## src/rtl/opb_err_cnt_bank_pkg.sv

```systemverilog
// opb_err_cnt_bank_pkg: register map, CTRL bit positions and handshake state encoding
package opb_err_cnt_bank_pkg;
  localparam logic [7:0] OFF_CNT = 8'h00;
  localparam logic [7:0] OFF_CTRL = 8'h40;
  localparam logic [7:0] OFF_OVF = 8'h44;
  localparam int CTRL_CLR = 31;
  localparam int CTRL_FRZ = 30;
  typedef enum logic [1:0] {IDLE, ACK, HOLD} state_t;
endpackage

```

## src/rtl/opb_err_cnt_cell.sv

```systemverilog
// opb_err_cnt_cell: one saturating error counter with its sticky overflow flag
module opb_err_cnt_cell #(
  parameter int W = 32
) (
  input  logic         clk,
  input  logic         rst,
  input  logic         inc,
  input  logic         clr,
  input  logic         ovf_clr,
  output logic [W-1:0] cnt,
  output logic         ovf
);
  logic sat;
  assign sat = &cnt;
  // clear beats everything; an overflow event beats a same-cycle write-1-clear
  always_ff @(posedge clk or posedge rst)
    if (rst) begin
      cnt <= '0;
      ovf <= 1'b0;
    end else begin
      cnt <= clr ? '0 : (inc && !sat) ? cnt + 1'b1 : cnt;
      ovf <= clr ? 1'b0 : (inc && sat) ? 1'b1 : ovf_clr ? 1'b0 : ovf;
    end
endmodule

```

## src/rtl/opb_err_cnt_bank.sv

```systemverilog
// opb_err_cnt_bank: OPB slave exposing a bank of saturating error counters with CTRL and OVF registers
module opb_err_cnt_bank
  import opb_err_cnt_bank_pkg::*;
#(
  parameter logic [31:0] C_BASEADDR = 32'h01080400,
  parameter logic [31:0] C_HIGHADDR = 32'h010804FF,
  parameter int C_NUM_CNT = 4,
  parameter int C_CNT_WIDTH = 32
) (
  input  logic                 OPB_Clk,
  input  logic                 OPB_Rst,
  input  logic [0:31]          OPB_ABus,
  input  logic [0:3]           OPB_BE,
  input  logic [0:31]          OPB_DBus,
  input  logic                 OPB_RNW,
  input  logic                 OPB_select,
  input  logic                 OPB_seqAddr,
  input  logic [C_NUM_CNT-1:0] err_pulse,
  input  logic                 cnt_en,
  output logic [0:31]          Sl_DBus,
  output logic                 Sl_xferAck,
  output logic                 Sl_errAck,
  output logic                 Sl_retry,
  output logic                 Sl_toutSup
);
  state_t state, state_nxt;
  logic hit, acc, wr, clr, freeze;
  logic [7:0] off;
  logic [31:0] rdata, cnt_rd, rd_q;
  logic [C_NUM_CNT-1:0] inc, ovf, ovf_clr;
  logic [C_CNT_WIDTH-1:0] cnt [C_NUM_CNT];
  logic unused;
  assign unused = ^{OPB_seqAddr, OPB_BE[0:2], OPB_ABus[30:31], OPB_DBus};
  assign Sl_errAck = 1'b0;
  assign Sl_retry = 1'b0;
  assign Sl_toutSup = 1'b0;
  assign off = {OPB_ABus[24:29], 2'b00};
  assign hit = OPB_select && (OPB_ABus >= C_BASEADDR) && (OPB_ABus <= C_HIGHADDR);
  assign acc = (state == IDLE) && hit;
  assign wr = acc && !OPB_RNW && OPB_BE[3];
  assign clr = wr && (off == OFF_CTRL) && OPB_DBus[CTRL_CLR];
  assign inc = err_pulse & {C_NUM_CNT{cnt_en && !freeze}};
  always_ff @(posedge OPB_Clk or posedge OPB_Rst)
    if (OPB_Rst) state <= IDLE;
    else state <= state_nxt;
  always_comb
    state_nxt = (state == IDLE) ? (hit ? ACK : IDLE) : (state == ACK) ? HOLD : IDLE;
  always_comb begin
    Sl_xferAck = (state == ACK);
    Sl_DBus = Sl_xferAck ? rd_q : '0;
  end
  always_ff @(posedge OPB_Clk or posedge OPB_Rst)
    if (OPB_Rst) begin
      freeze <= 1'b0;
      rd_q <= '0;
    end else begin
      if (wr && off == OFF_CTRL) freeze <= OPB_DBus[CTRL_FRZ];
      if (acc) rd_q <= OPB_RNW ? rdata : '0;
    end
  always_comb begin
    ovf_clr = '0;
    for (int i = 0; i < C_NUM_CNT; i++) ovf_clr[i] = wr && (off == OFF_OVF) && OPB_DBus[31-i];
  end
  always_comb begin
    cnt_rd = '0;
    for (int i = 0; i < C_NUM_CNT; i++) if (off == OFF_CNT + 8'(4 * i)) cnt_rd = 32'(cnt[i]);
  end
  assign rdata = (off == OFF_CTRL) ? 32'(freeze) << (31 - CTRL_FRZ) : (off == OFF_OVF) ? 32'(ovf) : cnt_rd;
  for (genvar g = 0; g < C_NUM_CNT; g++) begin : g_cell
    opb_err_cnt_cell #(.W(C_CNT_WIDTH)) u_cell (
      .clk(OPB_Clk),
      .rst(OPB_Rst),
      .inc(inc[g]),
      .clr(clr),
      .ovf_clr(ovf_clr[g]),
      .cnt(cnt[g]),
      .ovf(ovf[g])
    );
  end
endmodule

```

## config.mk

```make
export PLATFORM = ihp-sg13g2
export DESIGN_NAME = opb_err_cnt_bank
export DESIGN_NICKNAME = d
export VERILOG_FILES = /design/src/rtl/opb_err_cnt_bank_pkg.sv /design/src/rtl/opb_err_cnt_cell.sv /design/src/rtl/opb_err_cnt_bank.sv
export SDC_FILE = /design/constraint.sdc
export NUM_CORES = 1
export LEC_CHECK = 0
export ABC_AREA = 1
export ABC_CLOCK_PERIOD_IN_PS = 7820
export BUFFER_PORTS_ARGS = -buffer_cell sg13g2_buf_2
export CAP_MARGIN = 25
export CORE_ASPECT_RATIO = 0.7
export CORE_MARGIN = 25
export CORE_UTILIZATION = 48
export CTS_CLUSTER_SIZE = 5
export DETAILED_ROUTE_END_ITERATION = 8
export PLACE_DENSITY = 0.75
export SLEW_MARGIN = 40
export SYNTH_ARGS = -nofsm -noshare
export SYNTH_HDL_FRONTEND = slang
export SYNTH_SLANG_ARGS = --single-unit
```

## constraint.sdc

```tcl
create_clock -name OPB_Clk -period 7.82 [get_ports OPB_Clk]
set_input_delay 1.564 -clock OPB_Clk [delete_from_list [all_inputs] [get_ports OPB_Clk]]
set_output_delay 1.564 -clock OPB_Clk [all_outputs]
set_load 0.02 [all_outputs]
```

==> results of run 1 <==
[power by group]
part           internal [W]  total [W]     switching [W]
combinational    0.00000982  0.0000316         0.0000217
clock              0.000609   0.000899          0.000289
sequential          0.00114    0.00114  0.00000000000405
[worst reg2reg max path, stage delays in order (launching register included)]
cell      delay [ns]
dfrbpq_1        0.21
nand2_1         0.12
nor3_2          0.15
nand4_1         0.24
nor3_2          0.15
nand4_1         0.23
nor3_2          0.16
nand4_1         0.28
nor3_2          0.23
nand4_1         0.31
nor3_2          0.21
nand4_1         0.34
nor3_2          0.20
nand4_1         0.45
nand2_1         0.28
buf_1           0.23
buf_1           0.22
nand3_1         0.10
nand2_1         0.05
[cells in the final DEF, fill, tap and decap left out, drive strengths merged, types with 27 or more instances in the layout]
master    n
dfrbpq  167
nor2b    58
nand4    79
buf     243
a21oi    75
inv     153
nor2    132
nand3   116
xnor2    27
o21ai    59
nand2   265
nor3     63
[logic make-up after synthesis]
logic type      Yosys count  synth area share, %
flops                   167                 44.4
compound gates          168                 8.81
buf+inv                 229                 8.49
xor+xnor                 38                 2.99
other cells               1               0.0393
simple gates            753                 35.3
[cell type report]
class	instances	area, sq um	share of cell area [%]
flip-flops and latches	167	8180	39.4
clock buffers	49	1500	7.24
multi-input cells	959	8690	41.8
tie cells	3	21.8	0.105
inverters	146	797	3.83
clock inverters	7	38.1	0.183
repair buffers	194	1550	7.44
[per-layer routing]
metal	share of wire, %	wire length [um]
Metal2	49	20900
Metal3	46	19500
Metal4	5.4	2320
Metal5	0.075	32
[through the flow]
step	hold WS [ns]	std cells	util, %
after floorplan	0.262	1358	-
after global placement	0.277	1469	50.6
after detailed placement	0.281	1469	50.6
after CTS	0.288	1525	54.7
after global routing	0.306	1525	54.7
final	0.284	1525	54.7
[sequential cells by signal, indices dropped and copies added (netlist names)]
register	cells
g_cell.u_cell.cnt	128
rd_q	32
g_cell.u_cell.ovf	4
state	2
freeze	1
[path summary, 6_finish.rpt]
kind                                                     startpoint                                    to  slack, ns  cells past startpoint
worst max-delay path            g_cell[2].u_cell.cnt[1]$_DFFE_PP0P_  g_cell[2].u_cell.cnt[25]$_DFFE_PP0P_       3.55                     18
min in group asynchronous                                   OPB_Rst   g_cell[2].u_cell.cnt[2]$_DFFE_PP0P_       1.53                      2
worst max register to register  g_cell[2].u_cell.cnt[1]$_DFFE_PP0P_  g_cell[2].u_cell.cnt[25]$_DFFE_PP0P_       3.55                     18
max in group asynchronous                                   OPB_Rst  g_cell[0].u_cell.cnt[23]$_DFFE_PP0P_       4.94                      8
worst min register to register                 rd_q[17]$_DFFE_PP0P_                  rd_q[17]$_DFFE_PP0P_       0.28                      2
worst min-delay path                           rd_q[17]$_DFFE_PP0P_                  rd_q[17]$_DFFE_PP0P_       0.28                      2
==> metrics.md, run 1 <==
| Metric | Value |
|---|---|
| Status | `complete, but fails checks` |
| Failing checks | `fanout limit` |
| Routing usage on Metal4 | `less than 1%` |
| Grt ovf | `0` |
| Ant diodes | `0` |
| CTS root buf | `buf_8` |
| Slew HR | `80.0%` |
| Yosys warns | `1` |
| CP Capture Type | `register` |
| Worst Path Required | `8.08 ns` |
| Metal3 Use GR | `15.2%` |
| Vias in the first global route | `approximately 9.9k` |
| Max Clk Rate | `234 MHz` |
| Pwr dens | `99.6 nW/um^2` |
| FILL cells | `approximately 2.1k` |
| P&R area growth vs syn | `12.6%` |
| DP HPWL | `33,500 um` |
| Tot Pwr | `roughly 0.0021 W` |
| Synth Instances | `1,356` |
| Period Utilization, post-route | `a little over half` |
| Post-place setup slack | `3.62 ns` |
| Core area | `around 38,000 sq um` |
| Global routing's busiest layer | `Metal2` |
| Count of cell types in the netlist | `31` |
| Max VDD drop | `2260 uV` |
| Post-cts gate resize count | `0` |
| Vias per cell | `~6.6` |
| Number of port buffers | `76` |
| Setup Fix Bufs, Post-CTS | `0` |
| Share of post-route cells with drive strength above 1 | `10.4%` |
| Share of the synthesized area in the top cell type | `44.4%` |
| Post-route clock skew | `0.0114 ns` |
| Clock sinks | `around 170` |
| H-tree depth | `5` |
| Maxcap violations | `0` |
| Synth area leaders | `dfrbpq_1 44%, nand2_1 10%, nand3_1 5.7%` |
| GPL Wtd Cong | `0.512` |
| First-pass GRT wire length | `approximately 67,000 um` |
| Metal2 GRT Util | `22.3%` |
| Die H | `214 um` |
| Detail-routed net length per standard cell | `28.0 um` |
| Initial antenna violation count | `0` |
| Placed Area | `slightly below 20,000 sq um` |
| Initial core utilization | `between 40% and 50%` |
| DRC | `0` |
| CP Data Arrival Time | `4.53 ns` |
| Final ANT Viol Nets | `0` |
| Slowest CP cell | `nand4_1` |
| Cell area after layout | `20,800 sq um` |
| Unrepaired setup endpoints after global routing | `no` |
| TAP cells | `0` |
| Total Routing Usage GR | `9.28%` |
| Mean Syn Cell Area | `13.6 sq um` |
| Startpoint Class | `register` |
| Critical path class | `reg -> reg` |
| Final WS setup | `3.55 ns` |
| Largest net degree at the start of global routing | `17` |
| Max-fanout violation count | `1` |
| Io pins | `114` |
| Final setup viols | `0` |
| Crit Path Max Fanout | `8` |
| Chip width | `284 um` |
| Clock buffer depth | `3` |
| Post-synthesis cell area | `18,400 sq um` |
| Nets | `1,598` |
| Vias post-DR | `9,995` |
| FP Rows | `43` |
| Leakage | `1170 nW` |
| FF+latch count, synth | `167` |
| Seq/Total Area, Yosys | `44.4%` |
| TNS Setup | `0 ns` |
| Crit-path cells | `nand2_1 -> nor3_2 -> nand4_1 -> nor3_2 -> nand4_1 -> nor3_2 -> nand4_1 -> nor3_2 -> nand4_1 -> nor3_2 -> nand4_1 -> nor3_2 -> nand4_1 -> nand2_1 -> buf_1 -> buf_1 -> nand3_1 -> nand2_1` |
| Slew @ Worst Pin | `between 0.5 and 0.6 ns` |
| Clock slew at reported path FFs | `0.03 ns` |
| Dominant cell type by area after synthesis | `dfrbpq_1` |
| CTS buffer count | `49` |
| CTS Hold Bufs | `0` |
| Top-count cell post-synth | `nand2_1` |
| CP bufs+invs | `2` |
| Ys flop type | `dfrbpq_1` |
| Crit-path max cell delay | `0.45 ns` |
| Clock latency at the later pin of the worst-skew pair | `0.38 ns` |
| Post-synth top cells | `255 x nand2_1, 167 x dfrbpq_1, 145 x inv_1` |
| HP Class | `reg -> reg` |
| First-pass DRT Iterations | `5` |
| Largest delay share family, worst path | `simple AND/OR/NAND/NOR gates` |
| Tmin final | `4.27 ns` |
| Pins Over Slew Limit | `0` |
| Drt initial violations | `between 600 and 700` |
| Hold Vio Cnt, Final | `0` |
| CTS tree | `built` |
| DIE AREA | `60,800 sq um` |
| Total Routed Length | `between 40,000 and 50,000 um` |
Note: power is estimated with default switching activity, not from simulation.
==> run 2, diff against run 1 <==
- ABC_CLOCK_PERIOD_IN_PS: 7820 -> 4000
- clock period: 7.82 -> 4 ns (I/O delays scaled with it)
==> run 2 against run 1 <==
  * The flow still finishes with violations (fanout limit)
  * Clock-buffer cell count stayed put
  * Non-clock buffer count increased by 14
  * Via count is 2.0% lower
  * Clock power increased by 96%
  * First-iteration DRC count shrank 13%
  * Critical path depth increased by 3
  * Critical path type unchanged
  * Critical endpoint is now g_cell[1].u_cell.cnt[12]$_DFFE_PP0P_
==> metrics.md, run 2 (same netlist as run 1, synthesis figures left out) <==
| Metric | Value |
|---|---|
| Tmin final | `3.73 ns (-0.536 ns)` |
| Final setup viols | `0 (unchanged)` |
| DIE AREA | `60,800 sq um (unchanged)` |
| Die H | `214 um (unchanged)` |
| Biggest regs | `g_cell.u_cell.cnt: 128 flops, rd_q: 32 flops, g_cell.u_cell.ovf: 4 flops` |
| Critical path class | `reg -> reg` |
| Most frequent cells in the layout | `255 x nand2_1, 167 x dfrbpq_1, 152 x inv_1` |
| Post-route clock skew | `0.0161 ns (+0.00471 ns)` |
| H-tree depth | `5 (unchanged)` |
| Final ANT Viol Nets | `0 (unchanged)` |
| Placed cell count | `1,479 (+0.68%)` |
| Core area | `38,000 sq um (unchanged)` |
| Total Routing Usage GR | `9.20% (-0.080 points)` |
| P&R area growth vs syn | `13.3%` |
| Largest net degree at the start of global routing | `17 (unchanged)` |
| Crit Path Max Fanout | `8 (unchanged)` |
| Crit-path cells | `nand2_1 -> nor2b_1 -> nand2_2 -> nor2b_2 -> nand2_1 -> nor2b_1 -> nand2_1 -> nor2b_1 -> nand4_1 -> nor3_2 -> nand4_1 -> nor3_1 -> nand4_1 -> nor3_2 -> nand4_1 -> nor3_2 -> nand3_1 -> buf_1 -> buf_1 -> a21oi_1 -> nor2b_1` |
| Max-fanout violation count | `1 (unchanged)` |
| Max VDD drop | `8100 uV (+260%)` |
| Share of post-route cells with drive strength above 1 | `10.7% (+0.30 points)` |
| Vias per cell | `6.37 (-2.9%)` |
| HP Class | `reg -> reg` |
| Hold Vio Cnt, Final | `0 (unchanged)` |
| DP HPWL | `33,600 um (+0.40%)` |
| Post-Layout Cell Count | `1,539 (+0.92%)` |
| Final WS setup | `0.269 ns (-3.28 ns)` |
| TAP cells | `0 (unchanged)` |
| Failing checks | `fanout limit` |
| Period Utilization, post-route | `93.3% (+39 points)` |
| DRC | `0 (unchanged)` |
| Crit-path max cell delay | `0.26 ns (-0.19 ns)` |
| Number of port buffers | `76 (unchanged)` |
| CP Data Arrival Time | `3.98 ns (-0.55 ns)` |
| Vias post-DR | `9,798 (-2.0%)` |
| Detail-routed net length per standard cell | `27.7 um (-1.2%)` |
| CTS tree | `built` |
| Grt ovf | `0 (unchanged)` |
| Max reg flops | `128 (unchanged)` |
| Clock slew at reported path FFs | `0.03 ns (about the same)` |
| Pins Over Slew Limit | `0 (unchanged)` |
| Largest reg by FF count | `g_cell.u_cell.cnt` |
| Maxcap violations | `0 (unchanged)` |
| Drt initial violations | `587 (-13%)` |
| Chip width | `284 um (unchanged)` |
| CTS Hold Bufs | `0 (unchanged)` |
| Io pins | `114 (unchanged)` |
| Worst Path Required | `4.25 ns (-3.83 ns)` |
| First-pass GRT wire length | `66,100 um (-0.99%)` |
| Post-place setup slack | `0.360 ns (-3.26 ns)` |
| Max Clk Rate | `268 MHz (+14%)` |
| Slew HR | `77.7% (-2.3 points)` |
| FP Rows | `43 (unchanged)` |
| Leakage | `1180 nW (+0.17%)` |
| Status | `complete, but fails checks` |
| Total Routed Length | `42,600 um (-0.29%)` |
| Tot Pwr | `0.00404 W (+95%)` |
| Slowest CP cell | `nand4_1` |
| Cell area after layout | `20,900 sq um (+0.57%)` |
| Clock sinks | `167 (unchanged)` |
| Unrepaired setup endpoints after global routing | `no` |
| Slew @ Worst Pin | `0.559 ns (+0.0583 ns)` |
| Clock latency at the later pin of the worst-skew pair | `0.38 ns (about the same)` |
| First-pass DRT Iterations | `4 (-1)` |
| Clock buffer depth | `3 (unchanged)` |
| GPL Wtd Cong | `0.516 (+0.66%)` |
| Placed Area | `19,300 sq um (+0.41%)` |
| CP bufs+invs | `2 (unchanged)` |
| Startpoint Class | `register` |
| Largest delay share family, worst path | `simple AND/OR/NAND/NOR gates` |
| Initial antenna violation count | `0 (unchanged)` |
| CP Capture Type | `register` |
| CTS root buf | `buf_8` |
| Initial core utilization | `48.5% (unchanged)` |
| Vias in the first global route | `9,787 (-1.2%)` |
| Ant diodes | `0 (unchanged)` |
| CTS buffer count | `49 (unchanged)` |
| Leading cell type in the layout, fill and taps excluded | `nand2_1` |
| Nets | `1,612 (+0.88%)` |
| TNS Setup | `0 ns (unchanged)` |
| Pwr dens | `194 nW/um^2 (+94%)` |
-- run 2: cell count changes in the layout (fill, tap and decap cells not counted), sizes merged --
| cell | change |
|---|---|
| buf | +14 |
-- run 2: where the power goes --
group,total (W),switching [W],internal [W]
combinational,0.0000618,0.0000424,0.0000193
clock,0.00176,0.000563,0.00119
sequential,0.00223,0.00000000000774,0.00223
total,0.00404,0.000606,0.00344
-- run 2: cell type report --
| cell class | instances | area (sq um) |
|---|---|---|
| clock buffers | 49 | 1500 |
| clock inverters | 7 | 38.1 |
| fillers | 2120 | 17100 |
| inverters | 146 | 797 |
| multi-input cells | 959 | 8690 |
| flip-flops and latches | 167 | 8180 |
| tie cells | 3 | 21.8 |
| repair buffers | 208 | 1660 |
-- run 2: worst min-delay path, stage by stage (launching register included) --
cell and delay (ns):
dfrbpq_1 0.17, nand2_1 0.04, o21ai_1 0.04
-- run 2: what timing repair did --
item / CTS / global route
gates resized for setup: 0 / 0
endpoints found under the setup margin: 0 / 9
setup buffers: 0 / 4
-- run 2: worst paths after layout --
path                                                          start                                    to  slack [ns]  cells past startpoint
min in group asynchronous                                   OPB_Rst  g_cell[2].u_cell.cnt[14]$_DFFE_PP0P_        0.83                      2
worst max-delay path            g_cell[1].u_cell.cnt[0]$_DFFE_PP0P_  g_cell[1].u_cell.cnt[12]$_DFFE_PP0P_        0.27                     21
worst min register to register                 rd_q[14]$_DFFE_PP0P_                  rd_q[14]$_DFFE_PP0P_        0.28                      2
worst min-delay path                           rd_q[14]$_DFFE_PP0P_                  rd_q[14]$_DFFE_PP0P_        0.28                      2
max in group asynchronous                                   OPB_Rst  g_cell[0].u_cell.cnt[24]$_DFFE_PP0P_        2.25                      6
worst max register to register  g_cell[1].u_cell.cnt[0]$_DFFE_PP0P_  g_cell[1].u_cell.cnt[12]$_DFFE_PP0P_        0.27                     21
-- run 2: through the flow --
stage          util [%]  hold WS [ns]
6_report           55.0         0.283
5_1_grt            55.0         0.300
4_1_cts            54.9         0.288
3_5_place_dp       50.8         0.281
3_3_place_gp       50.8         0.273
2_1_floorplan         -         0.262
-- run 2: metal layers --
layer   GRT usage (%)  vias to the layer above  wire length [um]
Metal1              -                     5005                 -
Metal2           21.6                     4464             20700
Metal3           15.4                      322             19600
Metal4          0.521                        7              2290
Metal5              0                        -                67
==> run 3, diff against run 2 <==
- GPL_TIMING_DRIVEN: default -> 0
- SKIP_LAST_GASP: default -> 1
- SLEW_MARGIN: 40 -> 30
==> run 3 against run 2 <==
  * The run still ends with fanout limit unresolved
  * Clock-buffer cell count is the same
  * Non-clock buffer count grew 58
  * Sequential share of layout area decreased by 1.1 points
  * Critical path depth did not move
  * Combinational power rose by 4.5%
  * Critical path type unchanged
  * Design area is 2.8% higher
  * Final cell count grew 3.8%
  * Register-to-register slack lost 0.05 ns
  * Setup slack lost 0.055 ns
  * Fmax is 1.4% lower
==> metrics.md, run 3 (same netlist as run 1, synthesis figures left out) <==
| Metric | Value |
|---|---|
| Status | `complete, but fails checks` |
| Failing checks | `fanout limit` |
| Clock sinks | `167 (unchanged)` |
| Worst Path Required | `4.25 ns (about the same)` |
| Post-route clock skew | `0.0167 ns (+0.000646 ns)` |
| Clock slew at reported path FFs | `0.03 ns (about the same)` |
| Max VDD drop | `2160 uV (-73%)` |
| First-pass GRT wire length | `76,200 um (+15%)` |
| Period Utilization, post-route | `94.6% (+1.4 points)` |
| CTS Hold Bufs | `0 (unchanged)` |
| Tot Pwr | `0.00405 W (+0.22%)` |
| Crit-path cells | `nand2_2 -> nor3_2 -> nand4_1 -> buf_4 -> nor3_2 -> nand4_1 -> nor3_2 -> nand4_1 -> buf_2 -> nor3_2 -> nand4_1 -> nor3_2 -> nand4_1 -> nor3_2 -> nand4_1 -> buf_4 -> nand2_2 -> buf_8 -> buf_1 -> nand3_1 -> nand2_1` |
| Hold Vio Cnt, Final | `0 (unchanged)` |
| Critical path class | `reg -> reg` |
| Placed cell count | `1,531 (+3.5%)` |
| GPL Wtd Cong | `0.520 (+0.81%)` |
| Total Routing Usage GR | `11.1% (+1.9 points)` |
| H-tree depth | `5 (unchanged)` |
| CTS tree | `built` |
| Register area | `8180 sq um (unchanged)` |
| Largest delay share family, worst path | `simple AND/OR/NAND/NOR gates` |
| Nets | `1,670 (+3.6%)` |
| Crit-path max cell delay | `0.30 ns (+0.04 ns)` |
| Grt ovf | `0 (unchanged)` |
| HP Class | `reg -> reg` |
| Pins Over Slew Limit | `0 (unchanged)` |
| Vias post-DR | `10.7k (+8.8%)` |
| Die H | `214 um (unchanged)` |
| Leading cell type in the layout, fill and taps excluded | `nand2_1` |
| Clock latency at the later pin of the worst-skew pair | `0.38 ns (about the same)` |
| Slowest CP cell | `nor3_2` |
| Total Routed Length | `51,300 um (+20%)` |
| FILL cells | `2,094 (-1.2%)` |
| Core area | `38,000 sq um (unchanged)` |
| Biggest regs | `g_cell.u_cell.cnt: 128 flops, rd_q: 32 flops, g_cell.u_cell.ovf: 4 flops` |
| Cell area after layout | `21,500 sq um (+2.8%)` |
| Startpoint Class | `register` |
| Share of post-route cells with drive strength above 1 | `11.5% (+0.87 points)` |
| DIE AREA | `60,800 sq um (unchanged)` |
| First-pass DRT Iterations | `5 (+1)` |
| Largest net degree at the start of global routing | `17 (unchanged)` |
| Crit Path Max Fanout | `8 (unchanged)` |
| Ant diodes | `0 (unchanged)` |
| Maxcap violations | `0 (unchanged)` |
| Slew HR | `83.1% (+5.4 points)` |
| Vias per cell | `6.67 (+4.8%)` |
| Multi-input gate area | `8690 sq um (unchanged)` |
| Max Clk Rate | `264 MHz (-1.4%)` |
| Tmin final | `3.79 ns (+0.0546 ns)` |
| CP Capture Type | `register` |
| Max reg flops | `128 (unchanged)` |
| Final ANT Viol Nets | `0 (unchanged)` |
| CTS root buf | `buf_8` |
| Chip width | `284 um (unchanged)` |
| Leakage | `1150 nW (-2.5%)` |
| P&R area growth vs syn | `16.4%` |
| Most frequent cells in the layout | `255 x nand2_1, 167 x dfrbpq_1, 164 x buf_1` |
| DRC | `0 (unchanged)` |
| Number of port buffers | `76 (unchanged)` |
| Placed Area | `19,900 sq um (+2.8%)` |
| FP Rows | `43 (unchanged)` |
| CP Data Arrival Time | `4.03 ns (+0.05 ns)` |
| Unrepaired setup endpoints after global routing | `no` |
| CP bufs+invs | `5 (+3)` |
| Initial antenna violation count | `0 (unchanged)` |
| Pwr dens | `189 nW/um^2 (-2.5%)` |
| Drt initial violations | `905 (+54%)` |
| Clock buffer depth | `3 (unchanged)` |
| Detail-routed net length per standard cell | `32.1 um (+16%)` |
| DP HPWL | `41,400 um (+23%)` |
| Max-fanout violation count | `1 (unchanged)` |
| TAP cells | `0 (unchanged)` |
| Final setup viols | `0 (unchanged)` |
| Vias in the first global route | `10.3k (+5.5%)` |
| Post-Layout Cell Count | `1,597 (+3.8%)` |
| Slew @ Worst Pin | `0.423 ns (-0.136 ns)` |
| Largest reg by FF count | `g_cell.u_cell.cnt` |
| CTS buffer count | `49 (unchanged)` |
| Io pins | `114 (unchanged)` |
| Initial core utilization | `48.5% (unchanged)` |
## run 3: final timing paths
kind	end	depth (start not counted)	slack [ns]	start
hold / removal	rd_q[14]$_DFFE_PP0P_	2	0.29	rd_q[14]$_DFFE_PP0P_
setup reg to reg	g_cell[3].u_cell.cnt[8]$_DFFE_PP0P_	21	0.21	g_cell[3].u_cell.cnt[1]$_DFFE_PP0P_
min in group asynchronous	g_cell[2].u_cell.cnt[23]$_DFFE_PP0P_	4	1.09	OPB_Rst
max in group asynchronous	g_cell[1].u_cell.cnt[11]$_DFFE_PP0P_	6	2.22	OPB_Rst
setup / recovery	g_cell[3].u_cell.cnt[8]$_DFFE_PP0P_	21	0.21	g_cell[3].u_cell.cnt[1]$_DFFE_PP0P_
hold reg to reg	rd_q[14]$_DFFE_PP0P_	2	0.29	rd_q[14]$_DFFE_PP0P_
## run 3: worst min-delay path, stage by stage, from the launching register on
cell      delay [ns]
dfrbpq_1        0.17
nand2_1         0.04
o21ai_1         0.04
## run 3: through the flow
step / hold slack (ns) / TNS [ns] / worst slack (ns) / util [%]
finish: 0.289 / 0 / 0.214 / 56.5
detailed placement: 0.281 / 0 / 0.183 / 52.3
global placement: 0.274 / -169.76 / -1.10 / 50.4
CTS: 0.289 / 0 / 0.144 / 56.3
global route: 0.303 / 0 / 0.00986 / 56.5
floorplan: 0.262 / 0 / 0.152 / -
## run 3: final cells by class
type                       instances  area share (%)
inverter                         146            3.71
timing repair buffer             183            6.88
clock buffer                      49            7.00
tie                                3           0.101
clock inverter                     7           0.177
sequential                       167            38.1
buffer                            83            3.58
multi-input combinational        959            40.5
## run 3: power by group
part	internal [W]	total, W	switching, W
Sequential	0.00223	0.00223	0.00000000000939
Combinational	0.0000201	0.0000646	0.0000444
Clock	0.00119	0.00176	0.000569
Total	0.00344	0.00405	0.000614
## run 3: what timing repair did
item	CTS	global route
resized for setup	0	0
setup buffers	0	10
setup endpoints to repair	0	50
## run 3: metal layers
layer   part of all wire, %  track usage, %  vias up  wire length, um
Metal2                   43            24.0     4868            22000
Metal4                  7.7           0.978       40             3960
Metal5                  1.0           0.203        -              516
Metal3                   48            19.5      616            24800
Metal1                    -               -     5133                -
